[src/rtl/bch_rx_deserializer_pkg.sv]
// Shared BCH(15,7,t=2) definitions: GF(16) arithmetic over x^4+x+1,
// code dimensions and the record type carried from deserializer to decoder.
package bch_rx_deserializer_pkg;

  localparam logic [3:0] GF16_PRIM = 4'b0011;
  localparam int         BCH_N     = 15;
  localparam int         BCH_K     = 7;

  typedef enum logic {
    ST_IDLE,
    ST_COLLECT
  } rx_state_t;

  typedef struct packed {
    logic [BCH_N-1:0] data;
    logic [3:0]       s1;
    logic [3:0]       s3;
  } bch_word_t;

  // Multiply by alpha in polynomial basis: shift, then fold x^4 back as x+1.
  function automatic logic [3:0] mul_alpha(input logic [3:0] v);
    return {v[2:0], 1'b0} ^ (v[3] ? GF16_PRIM : 4'b0000);
  endfunction

  function automatic logic [3:0] mul_alpha3(input logic [3:0] v);
    return mul_alpha(mul_alpha(mul_alpha(v)));
  endfunction

endpackage

[src/rtl/bch_word_fifo.sv]
// Synchronous FIFO of completed codewords with their syndromes; a push and a
// pop in the same cycle both succeed, even when the FIFO is full.
module bch_word_fifo
  import bch_rx_deserializer_pkg::*;
#(
  parameter int DEPTH = 2
) (
  input  logic      clk,
  input  logic      rst_n,
  input  logic      push,
  input  bch_word_t push_word,
  input  logic      pop,
  output bch_word_t head,
  output logic      full,
  output logic      empty
);

  localparam int AW = $clog2(DEPTH);

  bch_word_t     mem [DEPTH];
  logic [AW:0]   wr_ptr;
  logic [AW:0]   rd_ptr;
  logic          push_en;
  logic          pop_en;

  assign empty   = (wr_ptr == rd_ptr);
  assign full    = (wr_ptr[AW] != rd_ptr[AW]) && (wr_ptr[AW-1:0] == rd_ptr[AW-1:0]);
  assign pop_en  = pop && !empty;
  assign push_en = push && (!full || pop_en);
  assign head    = mem[rd_ptr[AW-1:0]];

  // NOTE: storage is reset on purpose -- the head is visible on the ports
  // while empty and must read as zero rather than X after reset.
  always_ff @(posedge clk or negedge rst_n) begin
    if (!rst_n) begin
      wr_ptr <= '0;
      rd_ptr <= '0;
      for (int i = 0; i < DEPTH; i++) mem[i] <= '0;
    end else begin
      if (push_en) begin
        mem[wr_ptr[AW-1:0]] <= push_word;
        wr_ptr              <= wr_ptr + 1'b1;
      end
      if (pop_en) rd_ptr <= rd_ptr + 1'b1;
    end
  end

endmodule

[src/rtl/bch_rx_deserializer.sv]
// Serial receive front end for BCH(15,7): assembles a 15-bit codeword MSB first,
// accumulates S1/S3 by Horner's rule per bit, and queues results for the decoder.
module bch_rx_deserializer
  import bch_rx_deserializer_pkg::*;
#(
  parameter int FIFO_DEPTH = 2
) (
  input  logic             clk,
  input  logic             rst_n,
  input  logic             ser_bit,
  input  logic             ser_valid,
  input  logic             ser_sof,
  input  logic             ovf_clr,
  output logic             word_valid,
  input  logic             word_ready,
  output logic [BCH_N-1:0] word_data,
  output logic [3:0]       word_s1,
  output logic [3:0]       word_s3,
  output logic             word_err,
  output logic             overflow,
  output logic             frame_abort
);

  localparam logic [3:0] LAST_CNT = 4'(BCH_N - 1);

  rx_state_t        state_q, state_d;
  logic [3:0]       cnt_q, cnt_d;
  logic [BCH_N-1:0] sh_q, sh_d;
  logic [3:0]       s1_q, s1_d;
  logic [3:0]       s3_q, s3_d;
  logic             abort_d;
  logic             push;
  bch_word_t        push_word;
  bch_word_t        head;
  logic             fifo_full;
  logic             fifo_empty;
  logic             pop;
  logic             drop;

  // NOTE: every output of this block gets a default first so no path
  // leaves a signal unassigned and no latch is inferred.
  always_comb begin
    state_d = state_q;
    cnt_d   = cnt_q;
    sh_d    = sh_q;
    s1_d    = s1_q;
    s3_d    = s3_q;
    abort_d = 1'b0;
    push    = 1'b0;
    if (ser_valid) begin
      if (ser_sof) begin
        // A sof always restarts collection; any partial frame is thrown away.
        abort_d = (state_q == ST_COLLECT) && (cnt_q != 4'd0);
        state_d = ST_COLLECT;
        cnt_d   = 4'd1;
        sh_d    = {{(BCH_N-1){1'b0}}, ser_bit};
        s1_d    = {3'b000, ser_bit};
        s3_d    = {3'b000, ser_bit};
      end else if (state_q == ST_COLLECT) begin
        sh_d  = {sh_q[BCH_N-2:0], ser_bit};
        s1_d  = mul_alpha(s1_q) ^ {3'b000, ser_bit};
        s3_d  = mul_alpha3(s3_q) ^ {3'b000, ser_bit};
        cnt_d = cnt_q + 4'd1;
        if (cnt_q == LAST_CNT) begin
          push    = 1'b1;
          state_d = ST_IDLE;
          cnt_d   = 4'd0;
        end
      end
    end
    push_word.data = sh_d;
    push_word.s1   = s1_d;
    push_word.s3   = s3_d;
  end

  // NOTE: state registers use non-blocking assignments so every flop
  // samples pre-edge values regardless of statement order.
  always_ff @(posedge clk or negedge rst_n) begin
    if (!rst_n) begin
      state_q     <= ST_IDLE;
      cnt_q       <= 4'd0;
      sh_q        <= '0;
      s1_q        <= 4'd0;
      s3_q        <= 4'd0;
      frame_abort <= 1'b0;
    end else begin
      state_q     <= state_d;
      cnt_q       <= cnt_d;
      sh_q        <= sh_d;
      s1_q        <= s1_d;
      s3_q        <= s3_d;
      frame_abort <= abort_d;
    end
  end

  assign pop  = word_valid && word_ready;
  assign drop = push && fifo_full && !pop;

  // A drop in the same cycle as a clear wins, so no loss goes unreported.
  always_ff @(posedge clk or negedge rst_n) begin
    if (!rst_n)       overflow <= 1'b0;
    else if (drop)    overflow <= 1'b1;
    else if (ovf_clr) overflow <= 1'b0;
  end

  bch_word_fifo #(
    .DEPTH (FIFO_DEPTH)
  ) u_fifo (
    .clk       (clk),
    .rst_n     (rst_n),
    .push      (push),
    .push_word (push_word),
    .pop       (pop),
    .head      (head),
    .full      (fifo_full),
    .empty     (fifo_empty)
  );

  assign word_valid = !fifo_empty;
  assign word_data  = head.data;
  assign word_s1    = head.s1;
  assign word_s3    = head.s3;
  assign word_err   = (head.s1 != 4'd0) || (head.s3 != 4'd0);

endmodule
[config.mk]
export PLATFORM = ihp-sg13g2
export DESIGN_NAME = bch_rx_deserializer
export DESIGN_NICKNAME = d
export VERILOG_FILES = /design/src/rtl/bch_rx_deserializer_pkg.sv /design/src/rtl/bch_word_fifo.sv /design/src/rtl/bch_rx_deserializer.sv
export SDC_FILE = /design/constraint.sdc
export NUM_CORES = 1
export LEC_CHECK = 0
export BUFFER_PORTS_ARGS = -buffer_cell sg13g2_buf_4
export CAP_MARGIN = 20
export CORE_ASPECT_RATIO = 0.9
export CORE_MARGIN = 24
export CORE_UTILIZATION = 63
export DETAILED_ROUTE_END_ITERATION = 7
export MAX_ROUTING_LAYER = Metal4
export PLACE_DENSITY = 0.9
export SYNTH_ARGS = -nofsm -noshare
export SYNTH_HDL_FRONTEND = slang
export SYNTH_HIERARCHICAL = 1
export SYNTH_SLANG_ARGS = --single-unit
[constraint.sdc]
create_clock -name clk -period 2.78 [get_ports clk]
set_input_delay 0.139 -clock clk [delete_from_list [all_inputs] [get_ports clk]]
set_output_delay 0.139 -clock clk [all_outputs]
set_load 0.05 [all_outputs]
==> impl_metrics.json, run 1 <==
{
  "worstSetupEndpointType": "flip-flop",
  "fillers": 398,
  "ff_latch_area_um2": 3920,
  "critPathKind": "reg2reg",
  "fin_area_um2": 7480,
  "worstSkewPairLatency_ps": 340,
  "setup_viol": 0,
  "die_h_um": 145,
  "final.min_clock_period_ps": 1920,
  "synth.distinct_cells": 28,
  "path_max_fanout": 8,
  "status": "complete, but fails checks",
  "final.setup_skew_ps": 6.14,
  "cp.required_ps": 3000,
  "io-pin-count": 34,
  "tns_ps": 0,
  "grt_use_total_pct": 9.47,
  "pwr_density_cell_nw_per_um2": 333,
  "grt_max_degree": 17,
  "synthFlopType": "dfrbpq_1",
  "area_growth_pct": 13.4,
  "die_w_um": 156,
  "yosysWarnings": 4,
  "dpl_cell_area_um2": 7040,
  "timing.rr.start": "u_fifo/wr_ptr[1]",
  "relSlewSlack_pct": 88.7,
  "drtIter0Drc": 145,
  "drv_fanout": 1,
  "syn_avg_cell_area_um2": 22.8,
  "cts.sinks": 80,
  "fp.coreArea_um2": 10200,
  "initial_utilization_pct": 64.9,
  "worstMarginPinSlew_ps": 284,
  "antenna_found_initial": 0,
  "switching_share_pct": 15.7,
  "dr_total_vias": 2369,
  "power_frac_seq_pct": 65.9,
  "rsz0062_at_grt": "no",
  "ctsRootBufferMaster": "buf_4",
  "grt_pass1_vias": 2723,
  "synthCells": 289,
  "startpoint_type": "flip-flop",
  "netlist_area_um2": 6600,
  "cts_setup_buffers": 0,
  "multiInputGateArea_um2": 2310,
  "post-route-util_pct": 73.6,
  "drive_gt1_share_pct": 17.1,
  "antennaDiodeCount": 0,
  "fin_crit_sh_pct": 69.1,
  "drc_errors": 0,
  "dp_slack_ps": 891,
  "setup_slack_ps": 859,
  "hpwl_um": 7800,
  "hold_viol_final": 0,
  "numCtsBuffers": 17,
  "p_leak_nw": 226,
  "p_clk_share_pct": 28.9,
  "path_clk_slew_ps": 30,
  "cts_resized": 0,
  "die_area_um2": 22600,
  "hold_path.startpoint": "ser_bit",
  "cp.arrival_ps": 2140,
  "htree_num_levels": 4,
  "final_cell_mix": "dfrbpq_1, mux2_1, buf_4",
  "final_common_cell": "dfrbpq_1",
  "hold_class": "in2reg",
  "fp-row-count": 25,
  "maxCapViolCount": 0,
  "gr-total-overflow": 0,
  "ys_ff_latch": 80,
  "viasPerCell": 6.65,
  "firstDrtPassIters": 4,
  "p_int_mw": 2.10,
  "critPathLaunch": "u_fifo/wr_ptr[1]",
  "gp_congestion": 0.604,
  "pwr-share-comb_pct": 5.2,
  "cts_hold_buf": 3,
  "violations": "max-fanout violations",
  "num_tap_cells": 0,
  "max-vdd-ir-drop_mv": 3.44,
  "nNetsFinal": 365,
  "cts_buffer_depth": 2,
  "wl_per_cell_um": 29.8,
  "synth_seq_area_share_pct": 59.4,
  "switchingPower_mw": 0.391,
  "postRouteAntennaNets": 0,
  "drt-total-wl_um": 10600,
  "numPortBuffers": 33,
  "grt_pass1_wl_um": 17500,
  "synth_nets": 296,
  "maxSlewViolCount": 0,
  "max_freq_mhz": 521,
  "cts_tree": "done"
}
## final cells by class
class	count	area share, %
Timing Repair Buffer	66	9.97
Sequential cell	80	52.4
Clock buffer	17	5.24
Multi-Input combinational cell	171	30.8
Inverter	22	1.60
## per-stage QoR
step	power [mW]	cells	hold WS, ps
floorplan	1.73	289	221
global placement	1.78	336	282
detailed placement	1.78	336	286
CTS	2.50	356	49.2
global route	2.56	356	42.4
finish	2.49	356	62.7
## critical path, cell delays in order, from the launching register on
cell and delay, ps:
dfrbpq_1 230, xor2_1 270, nor2_1 80, inv_1 60
nand2_1 80, inv_1 120, nor2b_1 110, a21oi_2 170
buf_1 200, buf_1 250, mux2_2 230
## final timing paths
check | slack, ps | cells past startpoint | end
worst min-delay path | 60 | 2 | sh_q[0]
worst max register to register | 860 | 10 | u_fifo/mem[3]
worst max-delay path | 860 | 10 | u_fifo/mem[3]
min in group asynchronous | 380 | 2 | u_fifo/wr_ptr[0]
worst min register to register | 290 | 2 | overflow
max in group asynchronous | 1620 | 5 | s1_q[1]
## per-layer routing
| metal | vias up | global-route usage, % | wire [um] | part of all wire, % |
|---|---|---|---|---|
| Metal1 | 1213 | - | - | - |
| Metal2 | 1128 | 17.6 | 5980 | 56 |
| Metal3 | 28 | 10.4 | 4490 | 42 |
| Metal4 | 0 | 0.198 | 128 | 1.2 |
| Metal5 | - | - | 0 | 0 |
## synthesized netlist by cell type, types with 4 or more instances
cell type  instances  area (um2)
a221oi_1           4        58.1
buf_8              7         165
nor2b_1            5        45.4
inv_1             22         120
mux2_1            64        1160
and2_1             5        45.4
o21ai_1           12         109
nand2b_1           4        36.3
buf_2              5        45.4
a22oi_1           17         184
a21oi_1            4        36.3
mux2_2             7         140
nor2_1             9        65.3
xor2_1             6        87.1
dfrbpq_1          80        3920
nand3_1            4        36.3
nand2_1           12        87.1
## state kept, by name, summed over array words and instances (netlist names)
name	flops
frame_abort	1
u_fifo/mem	46
u_fifo/rd_ptr	2
s1_q	4
state_q	1
s3_q	4
sh_q	15
overflow	1
u_fifo/wr_ptr	2
cnt_q	4
## kinds of logic after synthesis
group           Yosys count  share of synthesized area, %
flops                    80                          59.4
mux                      71                          19.7
xor+xnor                  7                          1.54
buf+inv                  38                          5.66
compound gates           42                          6.89
simple gates             51                          6.79
## power groups by stage
stage	Clock, mW	Combinational [mW]	Sequential (mW)
after global routing	0.772	0.144	1.65
after floorplan	0	0.0775	1.65
final	0.720	0.129	1.64
after global placement	0	0.121	1.66
after CTS	0.726	0.129	1.64
after detailed placement	0	0.125	1.66
No activity file was read; power rests on OpenSTA's default activity.
==> inputs of run 2 (changes only) <==
--- a/config.mk
+++ b/config.mk
@@ -9,10 +9,10 @@
 export CAP_MARGIN = 20
 export CORE_ASPECT_RATIO = 0.9
 export CORE_MARGIN = 24
-export CORE_UTILIZATION = 63
+export CORE_UTILIZATION = 58
 export DETAILED_ROUTE_END_ITERATION = 7
 export MAX_ROUTING_LAYER = Metal4
-export PLACE_DENSITY = 0.9
+export PLACE_DENSITY = 0.84
 export SYNTH_ARGS = -nofsm -noshare
 export SYNTH_HDL_FRONTEND = slang
 export SYNTH_HIERARCHICAL = 1
==> constraint.sdc (replaced) <==
create_clock -name clk -period 1.9 [get_ports clk]
set_input_delay 0.095 -clock clk [delete_from_list [all_inputs] [get_ports clk]]
set_output_delay 0.095 -clock clk [all_outputs]
set_load 0.05 [all_outputs]
==> impl_metrics.json, run 2 (synthesis results as in run 1) <==
{
  "fp-row-count": 26,
  "pwr_density_cell_nw_per_um2": 483,
  "cp.arrival_ps": 1630,
  "max-vdd-ir-drop_mv": 9.61,
  "final.min_clock_period_ps": 1730,
  "final_common_cell": "dfrbpq_1",
  "tns_ps": 0,
  "maxSlewViolCount": 0,
  "grt_use_total_pct": 8.51,
  "hold-path-cell-count": 2,
  "fin_crit_sh_pct": 90.9,
  "top_regs": "u_fifo/mem (46), sh_q (15)",
  "regMostFlops": "u_fifo/mem",
  "final_cell_mix": "dfrbpq_1, mux2_1, buf_4",
  "cp.required_ps": 1800,
  "hold_viol_final": 0,
  "max_freq_mhz": 579,
  "antennaDiodeCount": 0,
  "metal2_usage_pct": 15.5,
  "p_leak_nw": 274,
  "antenna_found_initial": 0,
  "htree_num_levels": 4,
  "nNetsFinal": 365,
  "firstDrtPassIters": 4,
  "numPortBuffers": 33,
  "dp_cells": 336,
  "drive_gt1_share_pct": 19.1,
  "initial_utilization_pct": 59.8,
  "dr_total_vias": 2376,
  "stdcell_count": 356,
  "worstSetupEndpointType": "primary output",
  "busiest_layer": "Metal2",
  "die_area_um2": 23900,
  "status": "complete, but fails checks",
  "hpwl_um": 7680,
  "die_w_um": 160,
  "reg2reg_depth": 9,
  "switching_share_pct": 15.2,
  "cts_buffer_depth": 2,
  "rsz0062_at_grt": "no",
  "final.setup_skew_ps": 2.67,
  "drtIter0Drc": 159,
  "path_clk_slew_ps": 30,
  "cts.sinks": 80,
  "setup_viol": 0,
  "drv_fanout": 1,
  "p_clk_share_pct": 28.5,
  "wl_per_cell_um": 28.2,
  "postRouteAntennaNets": 0,
  "fp.coreArea_um2": 11000,
  "metal3_usage_pct": 9.60,
  "use_metal4_pct": 0.0385,
  "ff_latch_area_um2": 3920,
  "path_max_fanout": 8,
  "ctsRootBufferMaster": "buf_4",
  "grt_pass1_wl_um": 16300,
  "fin_area_um2": 7500,
  "power_frac_seq_pct": 66.3,
  "io-pin-count": 34,
  "die_h_um": 149,
  "multiInputGateArea_um2": 2310,
  "p_int_mw": 3.07,
  "gr-total-overflow": 0,
  "relSlewSlack_pct": 83.3,
  "startpoint_type": "flip-flop",
  "cts_tree": "done",
  "dpl_cell_area_um2": 7050,
  "viasPerCell": 6.67,
  "critPathKind": "reg2out",
  "maxCapViolCount": 0,
  "grt_pass1_vias": 2544,
  "gp_congestion": 0.591,
  "pwr-share-comb_pct": 5.2,
  "drc_errors": 0,
  "switchingPower_mw": 0.549,
  "largest_register_ffs": 46,
  "numCtsBuffers": 17,
  "hold_class": "in2reg",
  "worstSkewPairLatency_ps": 330,
  "violations": "max-fanout violations",
  "drt-total-wl_um": 10000,
  "grt_max_degree": 17,
  "fillers": 498,
  "num_tap_cells": 0,
  "worstMarginPinSlew_ps": 418,
  "area_growth_pct": 13.6,
  "fin_hold_ws_ps": 20.6
}
[run 2: cell count changes in the layout (fill, tap and decap cells not counted)]
cell   previous run  this run
buf_1            30        23
buf_2             0         7
[run 2: through the flow]
stage	setup WS (ps)	util (%)	total power [mW]
floorplan	372	-	2.53
global placement	277	63.9	2.60
detailed placement	199	63.9	2.61
CTS	3.29	67.9	3.64
global route	32.7	67.9	3.74
finish	172	67.9	3.62
[run 2: metal layers]
layer	part of all wire, %	up-vias	wire (um)
Metal1	-	1220	-
Metal2	54	1105	5370
Metal3	44	51	4430
Metal4	2.2	0	225
Metal5	0	-	0
[run 2: critical path: stages, from the launching register on]
cell	delay (ps)
dfrbpq_1	190
buf_1	180
buf_2	210
buf_2	170
mux2_1	190
nor4_1	160
nand2_1	80
buf_4	110
[run 2: timing repair]
action | CTS | global route
setup buffers | 0 | 0
gates resized for setup | 0 | 2
setup endpoints to repair | 0 | 1
hold buffers | 3 | 0
endpoints found under the hold margin | 5 | 0
[run 2: path summary, 6_finish.rpt]
path                             startpoint          endpoint  slack (ps)
setup / recovery           u_fifo/rd_ptr[0]          word_err         170
hold / removal                      ser_bit           sh_q[0]          20
setup reg to reg           u_fifo/wr_ptr[1]    u_fifo/mem[22]         210
hold reg to reg                    overflow          overflow         290
max in group asynchronous             rst_n          sh_q[12]         950
min in group asynchronous             rst_n  u_fifo/rd_ptr[0]         340
[run 2: power by group through the flow]
| stage | registers [mW] | logic [mW] | clock network (mW) |
|---|---|---|---|
| 6_report | 2.40 | 0.189 | 1.03 |
| 5_1_grt | 2.41 | 0.210 | 1.12 |
| 4_1_cts | 2.40 | 0.189 | 1.05 |
| 3_5_place_dp | 2.42 | 0.183 | 0 |
| 3_3_place_gp | 2.42 | 0.179 | 0 |
| 2_1_floorplan | 2.42 | 0.113 | 0 |
[run 2: area by class of cell]
| type | count | share of cell area (%) |
|---|---|---|
| Inverter | 22 | 1.60 |
| Sequential cell | 80 | 52.3 |
| Multi-Input combinational cell | 171 | 30.8 |
| Clock buffer | 17 | 5.23 |
| Timing Repair Buffer | 66 | 10.1 |
==> inputs of run 3 (changes only) <==
--- a/config.mk
+++ b/config.mk
@@ -9,10 +9,10 @@
 export CAP_MARGIN = 20
 export CORE_ASPECT_RATIO = 0.9
 export CORE_MARGIN = 24
-export CORE_UTILIZATION = 58
+export CORE_UTILIZATION = 35
 export DETAILED_ROUTE_END_ITERATION = 7
 export MAX_ROUTING_LAYER = Metal4
-export PLACE_DENSITY = 0.84
+export PLACE_DENSITY = 0.56
 export SYNTH_ARGS = -nofsm -noshare
 export SYNTH_HDL_FRONTEND = slang
 export SYNTH_HIERARCHICAL = 1
==> impl_metrics.json, run 3 (synthesis results as in run 1) <==
{
  "status": "complete, but fails checks",
  "violations": "max-fanout violations",
  "critPathKind": "reg2reg",
  "cp.arrival_ps": 1820,
  "final_cell_mix": "dfrbpq_1, mux2_1, buf_4",
  "dr_total_vias": 2303,
  "firstDrtPassIters": 4,
  "r2r_end": "u_fifo/mem[3]",
  "fp-row-count": 33,
  "grt_pass1_wl_um": 16900,
  "initial_utilization_pct": 36.6,
  "cts_setup_buffers": 0,
  "crit_end": "u_fifo/mem[3]",
  "area_growth_pct": 18.9,
  "worstSetupEndpointType": "flip-flop",
  "relSlewSlack_pct": 84.1,
  "antennaDiodeCount": 0,
  "path_clk_slew_ps": 30,
  "dp_cells": 338,
  "nNetsFinal": 366,
  "max_freq_mhz": 607,
  "viasPerCell": 6.45,
  "drt-total-wl_um": 10600,
  "die_h_um": 178,
  "final.min_clock_period_ps": 1650,
  "pwr_density_cell_nw_per_um2": 558,
  "fin_crit_sh_pct": 86.7,
  "grt_use_total_pct": 6.17,
  "ff2ff_setup_slack_ps": 250,
  "maxCapViolCount": 0,
  "cts.sinks": 80,
  "fin_total_pwr_mw": 4.38,
  "maxSlewViolCount": 0,
  "stdcell_count": 357,
  "max-vdd-ir-drop_mv": 6.06,
  "numCtsBuffers": 17,
  "io-pin-count": 34,
  "final.setup_skew_ps": 6.23,
  "regMostFlops": "u_fifo/mem",
  "top_regs": "u_fifo/mem (46), sh_q (15)",
  "cts_tree": "done",
  "die_w_um": 193,
  "hold_class": "in2async",
  "drv_fanout": 1,
  "drtIter0Drc": 80,
  "die_area_um2": 34400,
  "hold_viol_final": 0,
  "setup_viol": 0,
  "rsz0062_at_grt": "no",
  "wl_per_cell_um": 29.8,
  "gp_congestion": 0.568,
  "largest_register_ffs": 46,
  "cts_buffer_depth": 2,
  "num_tap_cells": 0,
  "postRouteAntennaNets": 0,
  "critPathLaunch": "u_fifo/wr_ptr[1]",
  "timing.rr.start": "u_fifo/wr_ptr[1]",
  "drc_errors": 0,
  "drive_gt1_share_pct": 18.2,
  "ctsRootBufferMaster": "buf_8",
  "fp.coreArea_um2": 18000,
  "p_leak_nw": 694,
  "worstMarginPinSlew_ps": 400,
  "startpoint_type": "flip-flop",
  "path_max_fanout": 8,
  "numPortBuffers": 33,
  "htree_num_levels": 4,
  "grt_max_degree": 17,
  "tns_ps": 0,
  "grt_pass1_vias": 2553,
  "gr-total-overflow": 0,
  "final_common_cell": "dfrbpq_1",
  "hpwl_um": 7920,
  "cts_resized": 0,
  "antenna_found_initial": 0,
  "reg2reg_depth": 9,
  "worstSkewPairLatency_ps": 290,
  "cp.required_ps": 2070
}
[run 3: changes by cell type in the layout (fill, tap and decap cells not counted)]
cell,delta
dlygate4sd3_1,-1
buf_4,-1
buf_16,+16
buf_1,+5
buf_8,-15
buf_2,-3
[run 3: how the worst min path moves through the flow]
stage / to / startpoint / slack, ps / cells after the start
2_1_floorplan: overflow / ovf_clr / 180 / 1
3_3_place_gp: overflow / ovf_clr / 260 / 2
3_5_place_dp: overflow / ovf_clr / 260 / 2
4_1_cts: u_fifo/mem[36] / rst_n / 10 / 1
5_1_grt: u_fifo/mem[36] / rst_n / 4 / 1
6_report: u_fifo/mem[36] / rst_n / 20 / 1
[run 3: critical path: stages (launching register included)]
cell and delay (ps):
dfrbpq_1 230, xor2_1 260, nor2_1 70, inv_1 60
nand2_1 70, inv_1 110, nor2b_1 100, a21oi_2 220
buf_2 220, mux2_2 200
[run 3: layer usage]
| layer | track usage [%] | routed length (um) | up-vias | share of wire, % |
|---|---|---|---|---|
| Metal1 | - | - | 1217 | - |
| Metal2 | 10.4 | 5560 | 1078 | 52 |
| Metal3 | 7.68 | 5040 | 8 | 47 |
| Metal4 | 0 | 42 | 0 | 0.39 |
| Metal5 | - | 0 | - | 0 |
[run 3: layout make-up]
| type | instances | area, um2 |
|---|---|---|
| Timing Repair Buffer | 67 | 751 |
| Fill cell | 1036 | 10200 |
| Multi-Input combinational cell | 171 | 2310 |
| Clock buffer | 17 | 749 |
| Sequential cell | 80 | 3920 |
| Inverter | 22 | 120 |
[run 3: what timing repair did]
item	4_1_cts	5_1_grt
endpoints found under the setup margin	0	0
hold buffers	2	0
endpoints found under the hold margin	2	0
[run 3: where the power goes]
group	total, mW	switching [mW]	internal [mW]
Clock	1.79	0.531	1.26
Combinational	0.186	0.116	0.0707
Sequential	2.41	0.0352	2.37
Total	4.38	0.682	3.70
[run 3: per-stage QoR]
stage                     setup slack (ps)  hold WS, ps  cell area, um2  utilization, %
final                                  252         16.9            7850            43.5
after global placement                 285          255            7060            39.2
after global routing                  79.7         3.99            7850            43.5
after floorplan                        372          177            6600               -
after detailed placement               249          260            7060            39.2
after CTS                              239         10.3            7850            43.5
